[src/rtl/alu_pkg.sv]
// Shared constants for the MIPS ALU control block: ALU operation codes,
// main-control ALUop values and R-type funct encodings.
package alu_pkg;

    localparam logic [2:0] ALU_AND = 3'b000;
    localparam logic [2:0] ALU_OR  = 3'b001;
    localparam logic [2:0] ALU_ADD = 3'b010;
    localparam logic [2:0] ALU_XOR = 3'b011;
    localparam logic [2:0] ALU_SUB = 3'b110;
    localparam logic [2:0] ALU_SLT = 3'b111;
    localparam logic [2:0] ALU_NOR = 3'b100;

    localparam logic [1:0] ALUOP_MEM   = 2'b00;
    localparam logic [1:0] ALUOP_BR    = 2'b01;
    localparam logic [1:0] ALUOP_RTYPE = 2'b10;

    localparam logic [5:0] F_ADD = 6'b100000;
    localparam logic [5:0] F_SUB = 6'b100010;
    localparam logic [5:0] F_AND = 6'b100100;
    localparam logic [5:0] F_OR  = 6'b100101;
    localparam logic [5:0] F_XOR = 6'b100110;
    localparam logic [5:0] F_SLT = 6'b101010;
    localparam logic [5:0] F_NOR = 6'b100111;

endpackage

[src/rtl/alu_control_decode.sv]
// Combinational ALUop/funct decoder. slt/nor support is enabled by defining
// ALUCTRL_SLT_NOR_EN; otherwise those encodings decode as illegal.
module alu_control_decode
    import alu_pkg::*;
#(
    parameter logic [2:0] ILLEGAL_OP = 3'b000
) (
    input  logic [1:0] alu_op,
    input  logic [5:0] funct,
    output logic [2:0] op,
    output logic       illegal
);

    // Wildcard funct on memory/branch ops so unknown funct bits never leak out.
    always_comb begin
        op      = ILLEGAL_OP;
        illegal = 1'b1;
        casez ({alu_op, funct})
            {ALUOP_MEM,   6'b??????}: begin op = ALU_ADD; illegal = 1'b0; end
            {ALUOP_BR,    6'b??????}: begin op = ALU_SUB; illegal = 1'b0; end
            {ALUOP_RTYPE, F_ADD}:     begin op = ALU_ADD; illegal = 1'b0; end
            {ALUOP_RTYPE, F_SUB}:     begin op = ALU_SUB; illegal = 1'b0; end
            {ALUOP_RTYPE, F_AND}:     begin op = ALU_AND; illegal = 1'b0; end
            {ALUOP_RTYPE, F_OR}:      begin op = ALU_OR;  illegal = 1'b0; end
            {ALUOP_RTYPE, F_XOR}:     begin op = ALU_XOR; illegal = 1'b0; end
`ifdef ALUCTRL_SLT_NOR_EN
            {ALUOP_RTYPE, F_SLT}:     begin op = ALU_SLT; illegal = 1'b0; end
            {ALUOP_RTYPE, F_NOR}:     begin op = ALU_NOR; illegal = 1'b0; end
`endif
            default: begin
                op      = ILLEGAL_OP;
                illegal = 1'b1;
            end
        endcase
    end

endmodule

[src/rtl/alu_control.sv]
// Registered MIPS ALU control: decode ALUop/funct into op2..op0 with one cycle
// of latency. Optional slt/nor decode is selected with ALUCTRL_SLT_NOR_EN.
module alu_control
    import alu_pkg::*;
#(
    parameter logic [2:0] ILLEGAL_OP = 3'b000
) (
    input  logic       clk,
    input  logic       rst_n,
    input  logic       in_valid,
    input  logic [1:0] alu_op,
    input  logic [5:0] funct,
    output logic       op2,
    output logic       op1,
    output logic       op0,
    output logic       out_valid,
    output logic       illegal
);

    logic [2:0] op_next;
    logic       illegal_next;
    logic [2:0] op_reg;
    logic       illegal_reg;
    logic       out_valid_reg;

    alu_control_decode #(
        .ILLEGAL_OP (ILLEGAL_OP)
    ) u_decode (
        .alu_op  (alu_op),
        .funct   (funct),
        .op      (op_next),
        .illegal (illegal_next)
    );

    // Result registers only load on a valid input; out_valid tracks in_valid every cycle.
    always_ff @(posedge clk or negedge rst_n) begin
        if (!rst_n) begin
            op_reg        <= 3'b000;
            illegal_reg   <= 1'b0;
            out_valid_reg <= 1'b0;
        end else begin
            out_valid_reg <= in_valid;
            if (in_valid) begin
                op_reg      <= op_next;
                illegal_reg <= illegal_next;
            end
        end
    end

    assign op2       = op_reg[2];
    assign op1       = op_reg[1];
    assign op0       = op_reg[0];
    assign out_valid = out_valid_reg;
    assign illegal   = illegal_reg;

endmodule

[config.mk]
export PLATFORM = ihp-sg13g2
export DESIGN_NAME = alu_control
export DESIGN_NICKNAME = d
export VERILOG_FILES = /design/src/rtl/alu_pkg.sv /design/src/rtl/alu_control_decode.sv /design/src/rtl/alu_control.sv
export SDC_FILE = /design/constraint.sdc
export NUM_CORES = 1
export LEC_CHECK = 0
export BUFFER_PORTS_ARGS = -buffer_cell sg13g2_buf_2
export CORE_AREA = 20 20 83 86
export DETAILED_ROUTE_END_ITERATION = 7
export DIE_AREA = 0 0 103 106
export PLACE_DENSITY = 0.4
export SLEW_MARGIN = 20
export SYNTH_ARGS = -nofsm -noshare
export SYNTH_HDL_FRONTEND = slang
export SYNTH_SLANG_ARGS = --single-unit
[constraint.sdc]
create_clock -name clk -period 1.7 [get_ports clk]
set_clock_uncertainty 0.15 [all_clocks]
set_input_delay 0.34 -clock clk [delete_from_list [all_inputs] [get_ports clk]]
set_output_delay 0.34 -clock clk [all_outputs]
set_load 0.02 [all_outputs]
; ---- Word level (Yosys, flattened, before mapping)
; Index checks and enable logic that the tools add are counted.
[op_classes]
n_reduce_logical = 4
eq_ne = 6
muxes = 2
[op_table]
columns = op, count
row1 = $eq 8x8->1 const B, 5
row2 = $pmux 3 s4, 1
row3 = $reduce_or 7->1, 1
row4 = $reduce_or 2->1, 2
row5 = $eq 2x1->1 const B, 1
row6 = $logic_not 2->1, 1
row7 = $mux 1, 1
[totals]
elab_cells = 15
register_bits = 5

; ---- Depth between registers and ports, before layout
; Gate-level depths: netlist (run 1).
[depth]
depth_word = 3
mapped_depth = 3
ltp_nobuf = 3

; ---- By module
; Synthesis (run 1) repeated with hierarchy kept, for this count alone.
[hier_totals]
cells_unflattened = 24
area_unflattened_um2 = 473.6
[modules_own_cells]
columns = module, n_inst, area_each_um2, cells_per_inst, seq_area_each_um2
row1 = alu_control, 1, 317.5, 9, 244.9
row2 = alu_control_decode, 1, 156.0, 15, 0.0

; ---- Worst setup path before layout (run 1)
; No wires, ideal clock.
[synth_path]
path_type = in2reg
startpoint = input port funct[5]
endpoint = register op_reg[0]
t_arrival_ns = 0.659
setup_time_ns = 0.128
cell_stages = 3
setup_slack_ns = 0.762
path_cell_list = nor2b_1 -> nand3_1 -> o21ai_1
[synth_between]
elab_chain_len = 3
[synth_rtl]
columns = item, line
row1 = from (decl), alu_control.sv:12  ; input logic [5:0] funct,
row2 = $eq 8x8->1, alu_control_decode.sv:18  ; casez ({alu_op, funct})
row3 = $reduce_or 2->1 (no line), --
row4 = $pmux 3 s4 *, alu_control_decode.sv:18
row5 = to (signal assigned), alu_control.sv:44  ; op_reg <= op_next;
row6 = to (decl), alu_control.sv:22  ; logic [2:0] op_reg;
; Every way passes the cells marked *; elsewhere a longest branch is shown, timed or not.
; A chain may end at the register's enable or synchronous reset.

==> key figures, run 1 <==
Timing
  – Fin. Hold Viols: 0
  – Final setup violation count: 0
  – Slew Viols, Final: 0
  – Crit share post-route: 55.8%
  – Normalized max-slew margin: 95.2%
  – WHS: 151 ps
  – Worst Tran Pin Value: 121 ps
  – Total Neg Setup Slack: 0 ps
  – Unrepaired setup endpoints after global routing: no
  – Fmax: 1.05 GHz
  – Max-fanout violation count: 0
  – Period minus WS final: 948 ps

GRT
  – Antenna violations before repair: 0
  – GR Util All Layers: 1.71%
  – Via count of the first global-routing pass: 296
  – Largest net degree at the start of global routing: 9
  – Congestion Overflow GR: 0
  – First-pass GRT wire length: 1830 um

Finish
  – Most frequent cells in the layout: 18 x buf_2, 5 x nor2b_1, 5 x nand2b_1, 5 x o21ai_1, 5 x dfrbpq_1
  – Area growth syn-to-layout: 36.5%
  – # diodes: 0
  – Fill count: 290
  – Finished Cell Area: 631 um^2
  – Commonest non-fill, non-tap cell in the layout: buf_2
  – Share of cells above drive strength 1: 42.6%
  – Core Util, Final: 16.7%
  – Final nets: 59
  – Largest register FFs: 3
  – Non-filler cells, final: 47

Floorplanning
  – Die ar.: 10900 um^2
  – Die Wd: 103 um
  – Core area: 3770 um^2
  – I/O pin count: 16
  – FP Rows: 16
  – Die Y: 106 um
  – Tap cells: 0
  – Starting Density: 12.3%

Place
  – Port bufs: 15
  – Hpwl dp: 1020 um
  – Placed Cells: 43
  – Cell Area, Placed: 599 um^2
  – GPL Wtd Cong: 0.511

Setup path
  – Crit path DAT: 810 ps
  – Startpoint types: input pin
  – Critical path endpoint category: register
  – Setup Crit Path Kind: input pin to register
  – FF-to-FF setup slack: 1050 ps
  – Crit path required time: 1560 ps
  – CP max FO: 8

Job
  – MaxCap Viol Count: 0

Status
  – Outcome: finished, final reports clean

CTS
  – Root Buffer Master: buf_2
  – Clock Tree Buf Depth: 2
  – CTS tree: built
  – H-tree depth reported by CTS: 1
  – Post-CTS sizing: 0
  – CTS Hold Bufs: 0
  – Worst-Skew Late Latency: 140 ps
  – Postcts setup bufs: 0
  – Clock sink total: 5
  – TritonCTS Buffers: 3
  – Clock transition at path regs: 40 ps

Drt
  – Avg Vias per Cell: 5.09
  – Routed vias: 239
  – # DRC: 0
  – Initial DRC count: 7
  – Final antenna-violating net count: 0
  – Avg WL per Cell: 25.6 um
  – DR pass1 iterations: 2
  – Drt total wl: 1200 um

Synthesis
  – Yosys top cell by area: dfrbpq_1
  – Seq cells post-synth: 5
  – Mapped Cells: 28
  – Seq/Total Area, Yosys: 52.9%
  – Yosys warns: 1
  – Yosys top cell area share: 52.9%
  – Mapped cell area: 463 um^2
  – Mapped Nets: 39
  – Post-synth cell types: 10
  – Synth area leaders: dfrbpq_1 53%, nand2b_1 9.8%, nor2b_1 9.8%
  – Mapped Avg Cell Area: 16.5 um^2

Hold path
  – Path category of the worst min-delay check: register to register

Power
  – Peak supply drop: 2710 uV
  – Leak: 197 nW
  – Power density cells: 427 nW/um^2
synthesized netlist by cell type:
master,n
a21oi_1,1
a22oi_1,1
and3_1,1
dfrbpq_1,5
nand2_1,2
nand2b_1,5
nand3_1,1
nor2b_1,5
nor2b_2,2
o21ai_1,5
power by group:
part | internal [mW] | switching [mW]
Sequential | 0.165 | 0.00190
Clock | 0.0364 | 0.0309
Combinational | 0.0183 | 0.0171
final cells by class:
type | instances | area [um^2] | share of cell area [%]
Timing Repair Buffer | 15 | 136 | 21.6
Clock inverter | 1 | 5.44 | 0.862
Sequential cell | 5 | 245 | 38.8
Multi-Input combinational cell | 23 | 218 | 34.5
Clock buffer | 3 | 27.2 | 4.31
path summary, 6_finish.rpt:
kind	startpoint	endpoint	depth (start not counted)
min reg2reg	illegal$_DFFE_PN0P_	illegal$_DFFE_PN0P_	2
max reg2reg	op_reg[2]$_DFFE_PN0P_	op_reg[2]$_DFFE_PN0P_	3
max in group asynchronous	rst_n	op_reg[1]$_DFFE_PN0P_	1
min	illegal$_DFFE_PN0P_	illegal$_DFFE_PN0P_	2
min in group asynchronous	rst_n	out_valid$_DFF_PN0_	1
max	in_valid	op_reg[0]$_DFFE_PN0P_	4
cells by family after synthesis:
kind of cell / Yosys count / synth area share (%)
and+or+nand+nor: 16 / 32.9
DFF: 5 / 52.9
AOI/OAI and AO/OA: 7 / 14.1
worst max-delay path, cell delays in order:
cell,delay (ps)
buf_2,90
nor2b_2,120
nand3_1,130
o21ai_1,120
per-stage QoR:
step / power [mW] / setup WS (ps)
global placement: 0.205 / 608
finish: 0.270 / 752
global route: 0.285 / 722
detailed placement: 0.205 / 602
CTS: 0.273 / 750
floorplan: 0.185 / 762
metal layers:
layer | GRT usage, % | wire length [um]
Metal4 | 0 | 0
Metal2 | 3.31 | 523
Metal3 | 3.46 | 681
Metal5 | 0 | 0
Note: power is estimated with default switching activity, not from simulation.
==> run 2: changes to the inputs <==
- PLACE_DENSITY: 0.4 -> 0.41
- clock period: 1.7 -> 0.81 ns (I/O delays scaled with it)
==> key figures, run 2 (synthesis results as in run 1) <==
Drt
  – Wl on Metal2: 593 um
  – Drt total wl: 1220 um
  – Avg Vias per Cell: 4.92
  – Metal3 wire len: 631 um
  – # DRC: 0
  – DR pass1 iterations: 2
  – Routed vias: 241
  – Final antenna-violating net count: 0
  – Avg WL per Cell: 25.0 um
  – Max Used Layer: Metal3
  – Routed Metal4 length: 0 um
  – Initial DRC count: 5

Finish
  – Largest register FFs: 3
  – Commonest non-fill, non-tap cell in the layout: buf_2
  – Final nets: 61
  – Area growth syn-to-layout: 40.0%
  – # diodes: 0
  – Share of cells above drive strength 1: 42.9%
  – Core Util, Final: 17.2%
  – Fill count: 291
  – Most frequent cells in the layout: 19 x buf_2, 5 x nor2b_1, 5 x nand2b_1, 5 x o21ai_1, 5 x dfrbpq_1

Floorplanning
  – Die Y: 106 um
  – Tap cells: 0
  – Core area: 3770 um^2
  – FP Rows: 16
  – Die Wd: 103 um
  – I/O pin count: 16
  – Starting Density: 12.3%
  – Die ar.: 10900 um^2

Timing
  – Normalized max-slew margin: 94.9%
  – Slew Viols, Final: 0
  – Period minus WS final: 744 ps
  – Max-fanout violation count: 0
  – Fin. Hold Viols: 0
  – Worst Tran Pin Value: 127 ps
  – Fmax: 1.34 GHz
  – Unrepaired setup endpoints after global routing: no
  – Crit share post-route: 91.9%
  – Final setup violation count: 0
  – WHS: 66.5 ps
  – Total Neg Setup Slack: 0 ps

CTS
  – TritonCTS Buffers: 3
  – Worst-Skew Late Latency: 140 ps
  – H-tree depth reported by CTS: 1
  – Clock Tree Buf Depth: 2
  – Clock sink total: 5
  – CTS tree: built
  – Clock transition at path regs: 40 ps
  – Root Buffer Master: buf_2

Hold path
  – Hold-critical path depth: 3
  – Hold path start: funct[2]
  – Worst-case hold path end point: op_reg[0]$_DFFE_PN0P_
  – Path category of the worst min-delay check: input pin to register

Setup path
  – Worst r2r dst: op_reg[2]$_DFFE_PN0P_
  – Critical path endpoint category: primary output
  – FF-to-FF path depth: 3
  – Startpoint types: register
  – Setup Crit Path Kind: register to primary output
  – Crit path DAT: 430 ps
  – CP max FO: 2
  – FF-to-FF Start: op_reg[2]$_DFFE_PN0P_
  – FF-to-FF setup slack: 150 ps
  – Largest delay contributor family on the critical path: flip-flops
  – Crit-path cells: buf_2
  – Worst path depth: 1
  – Critical Path Slowest Stage Cell: dfrbpq_1
  – CP Buf/Inv Count: 1
  – Crit path largest cell delay: 190 ps
  – Crit path required time: 500 ps

Power
  – Power density cells: 871 nW/um^2
  – Leak: 196 nW
  – Logic pwr share: 13.8%
  – P_sw: 0.101 mW
  – Switching part of the total: 17.8%
  – Final Power: 0.564 mW
  – Design internal power: 0.463 mW
  – Clock share of power: 24.1%
  – Peak supply drop: 1520 uV
  – Flop pwr share: 62.2%

Status
  – Outcome: finished, final reports clean

GRT
  – Via count of the first global-routing pass: 288
  – First-pass GRT wire length: 1850 um
  – Antenna violations before repair: 0
  – Congestion Overflow GR: 0
  – GR Util All Layers: 1.82%
  – Largest net degree at the start of global routing: 8

Place
  – Port bufs: 15
  – Hpwl dp: 1070 um
  – GPL Wtd Cong: 0.509

Job
  – MaxCap Viol Count: 0
## run 2: per-stage QoR
step	cells	setup slack [ps]	area (um^2)
final	49	65.5	648
after global placement	45	-95.9	615
after detailed placement	45	-92.6	615
after CTS	49	53.5	648
after global routing	49	9.79	648
after floorplan	28	50.5	463
## run 2: how the worst max path moves through the flow
stage	startpoint	endpoint	slack [ps]
3_3_place_gp	funct[5]	op_reg[2]$_DFFE_PN0P_	-100
5_1_grt	funct[5]	op_reg[2]$_DFFE_PN0P_	10
4_1_cts	op_reg[1]$_DFFE_PN0P_	op1	50
2_1_floorplan	funct[5]	op_reg[0]$_DFFE_PN0P_	50
6_report	op_reg[0]$_DFFE_PN0P_	op0	70
3_5_place_dp	funct[5]	op_reg[2]$_DFFE_PN0P_	-90
## run 2: power groups by stage
stage	clock network, mW	registers [mW]	logic [mW]
floorplan	0	0.363	0.0263
global placement	0	0.354	0.0795
detailed placement	0	0.354	0.0797
CTS	0.140	0.351	0.0799
global route	0.155	0.352	0.0868
finish	0.136	0.351	0.0776
## run 2: layout make-up
cell class,count,area (um^2),share of cell area (%)
flip-flops and latches,5,245,37.8
clock buffers,3,27.2,4.20
repair buffers,17,152,23.5
clock inverters,1,5.44,0.840
multi-input cells,23,218,33.6
## run 2: per-layer routing
| metal | vias to the layer above | GRT usage (%) |
|---|---|---|
| Metal1 | 140 | - |
| Metal2 | 101 | 4.28 |
| Metal3 | 0 | 3.16 |
| Metal4 | 0 | 0 |
| Metal5 | - | 0 |
## run 2: what timing repair did
item,CTS,global route
hold endpoints to repair,0,0
setup buffers,0,0
resized for setup,0,0
hold buffers,0,0
setup endpoints to repair,0,1
==> run 3: changes to the inputs <==
- ABC_AREA: default -> 1
- CORE_AREA: 20 20 83 86 -> 17 17 80 83
- DIE_AREA: 0 0 103 106 -> 0 0 97 100
- PLACE_DENSITY: 0.41 -> 0.44
==> key figures, run 3 <==
Setup path
  – Setup Crit Path Kind: register to primary output
  – Critical path endpoint category: primary output
  – Startpoint types: register
  – Critical Path Slowest Stage Cell: dfrbpq_1
  – FF-to-FF path depth: 2
  – CP Buf/Inv Count: 1
  – Crit path required time: 500 ps
  – Worst r2r dst: op_reg[2]$_DFFE_PN0P_
  – FF-to-FF setup slack: 250 ps
  – FF-to-FF Start: op_reg[2]$_DFFE_PN0P_
  – CP max FO: 2
  – Crit-path cells: buf_2
  – Crit path largest cell delay: 190 ps
  – Crit path DAT: 430 ps
  – Largest delay contributor family on the critical path: flip-flops

Synthesis
  – Mapped Avg Cell Area: 13.2 um^2
  – Most frequent cell after synthesis: nand2_1
  – Yosys top cell by area: dfrbpq_1
  – Yosys warns: 1
  – Mapped Nets: 52
  – Post-synth cell types: 12
  – Mapped Cells: 41
  – Seq/Total Area, Yosys: 45.3%
  – Seq cells post-synth: 5
  – Yosys top cell area share: 45.3%
  – Most frequent cells after synthesis: 8 x nand2_1, 7 x inv_1, 5 x dfrbpq_1, 5 x nor2_1
  – Mapped cell area: 541 um^2
  – Ys flop type: dfrbpq_1
  – Synth area leaders: dfrbpq_1 45%, nand2_1 11%, inv_1 7.0%

CTS
  – CTS tree: built
  – Root Buffer Master: buf_2
  – Clock sink total: 5
  – Worst-Skew Late Latency: 140 ps
  – Post-CTS sizing: 0
  – CTS Hold Bufs: 1
  – Postcts setup bufs: 0
  – H-tree depth reported by CTS: 1
  – Clock Tree Buf Depth: 2
  – TritonCTS Buffers: 3
  – Clock transition at path regs: 40 ps

Timing
  – Fmax: 1.34 GHz
  – WHS: 71.7 ps
  – Slew Viols, Final: 0
  – Crit share post-route: 92.0%
  – Fin. Hold Viols: 0
  – Final setup violation count: 0
  – Max-fanout violation count: 0
  – Unrepaired setup endpoints after global routing: no
  – Worst Tran Pin Value: 102 ps
  – Normalized max-slew margin: 95.9%
  – Period minus WS final: 745 ps

Status
  – Outcome: finished, final reports clean

Finish
  – Fill count: 282
  – Final nets: 77
  – Area growth syn-to-layout: 39.6%
  – Largest register FFs: 3
  – # diodes: 0
  – Most frequent cells in the layout: 18 x buf_2, 8 x inv_1, 8 x nand2_1, 5 x nor2_1, 5 x dfrbpq_1
  – Commonest non-fill, non-tap cell in the layout: buf_2
  – Share of cells above drive strength 1: 41.5%

Drt
  – Initial DRC count: 11
  – # DRC: 0
  – Drt total wl: 1180 um
  – Avg WL per Cell: 18.2 um
  – DR pass1 iterations: 2
  – Avg Vias per Cell: 4.49
  – Final antenna-violating net count: 0
  – Routed vias: 292

Floorplanning
  – Die Wd: 97 um
  – Core area: 3770 um^2
  – Starting Density: 14.3%
  – Die ar.: 9700 um^2
  – FP Rows: 16
  – I/O pin count: 16
  – Die Y: 100 um
  – Tap cells: 0

Power
  – Design internal power: 0.464 mW
  – P_sw: 0.118 mW
  – Flop pwr share: 60.7%
  – Switching part of the total: 20.2%
  – Leak: 190 nW
  – Final Power: 0.582 mW
  – Logic pwr share: 15.0%
  – Power density cells: 771 nW/um^2
  – Peak supply drop: 2100 uV
  – Clock share of power: 24.3%

GRT
  – Congestion Overflow GR: 0
  – Metal4 track demand over resource: 0%
  – First-pass GRT wire length: 1850 um
  – Antenna violations before repair: 0
  – Largest net degree at the start of global routing: 6
  – GR Layer Usage Metal2: 4.26%
  – Busiest grt layer: Metal2
  – Via count of the first global-routing pass: 333
  – GR Util All Layers: 1.89%
  – Routing usage on Metal3: 3.42%

Hold path
  – Hold path start: in_valid
  – Hold-critical path depth: 3
  – Path category of the worst min-delay check: input pin to register
  – Worst-case hold path end point: op_reg[0]$_DFFE_PN0P_

Job
  – MaxCap Viol Count: 0

Place
  – Port bufs: 15
  – GPL Wtd Cong: 0.502
  – Hpwl dp: 1020 um
==> run 3: layout make-up <==
cell class	instances	area, um^2	area share (%)
flip-flops and latches	5	245	32.5
multi-input cells	26	236	31.3
repair buffers	20	181	24.0
inverters	10	59.9	7.93
clock buffers	3	27.2	3.61
clock inverters	1	5.44	0.721
==> run 3: metal layers <==
layer | up-vias | wire, um | part of all wire [%]
Metal1 | 176 | - | -
Metal2 | 116 | 553 | 47
Metal3 | 0 | 630 | 53
Metal4 | 0 | 0 | 0
Metal5 | - | 0 | 0
==> run 3: power by group through the flow <==
stage | combinational (mW) | sequential [mW] | clock (mW)
floorplan | 0.0250 | 0.368 | 0
global placement | 0.0854 | 0.357 | 0
detailed placement | 0.0861 | 0.357 | 0
CTS | 0.0890 | 0.354 | 0.144
global route | 0.0976 | 0.355 | 0.160
finish | 0.0873 | 0.354 | 0.141
==> run 3: worst max-delay path by stage <==
stage                               start                   to  slack (ps)  cells past startpoint
floorplan                        funct[3]  illegal$_DFFE_PN0P_          50                      6
global placement                 funct[3]  illegal$_DFFE_PN0P_         -80                      7
detailed placement              alu_op[0]  illegal$_DFFE_PN0P_         -90                      9
CTS                 op_reg[2]$_DFFE_PN0P_                  op2          50                      1
global route                     funct[3]  illegal$_DFFE_PN0P_           9                      7
finish                illegal$_DFFE_PN0P_              illegal          60                      1
==> run 3: cell families (layout without fill, tap and decap cells) <==
kind of cell    count (synthesis)  in the layout  share of synthesized area [%]
flops                           5              5                           45.3
simple gates                   22             22                           36.6
compound gates                  4              4                           7.04
buf+inv                        10             34                           11.1
==> run 3: worst min-delay path, stage by stage <==
cell and delay, ps:
buf_2 70, nor2_1 70, a21oi_1 30
==> run 3: metrics by stage <==
stage / setup WS [ps] / util (%) / cell area (um^2) / std cells / setup TNS (ps)
after floorplan: 51.7 / - / 541 / 41 / 0
after global placement: -83.2 / 18.7 / 706 / 60 / -222
after detailed placement: -87.3 / 18.7 / 706 / 60 / -250
after CTS: 54.6 / 20.0 / 755 / 65 / 0
after global routing: 8.70 / 20.0 / 755 / 65 / 0
final: 64.6 / 20.0 / 755 / 65 / 0
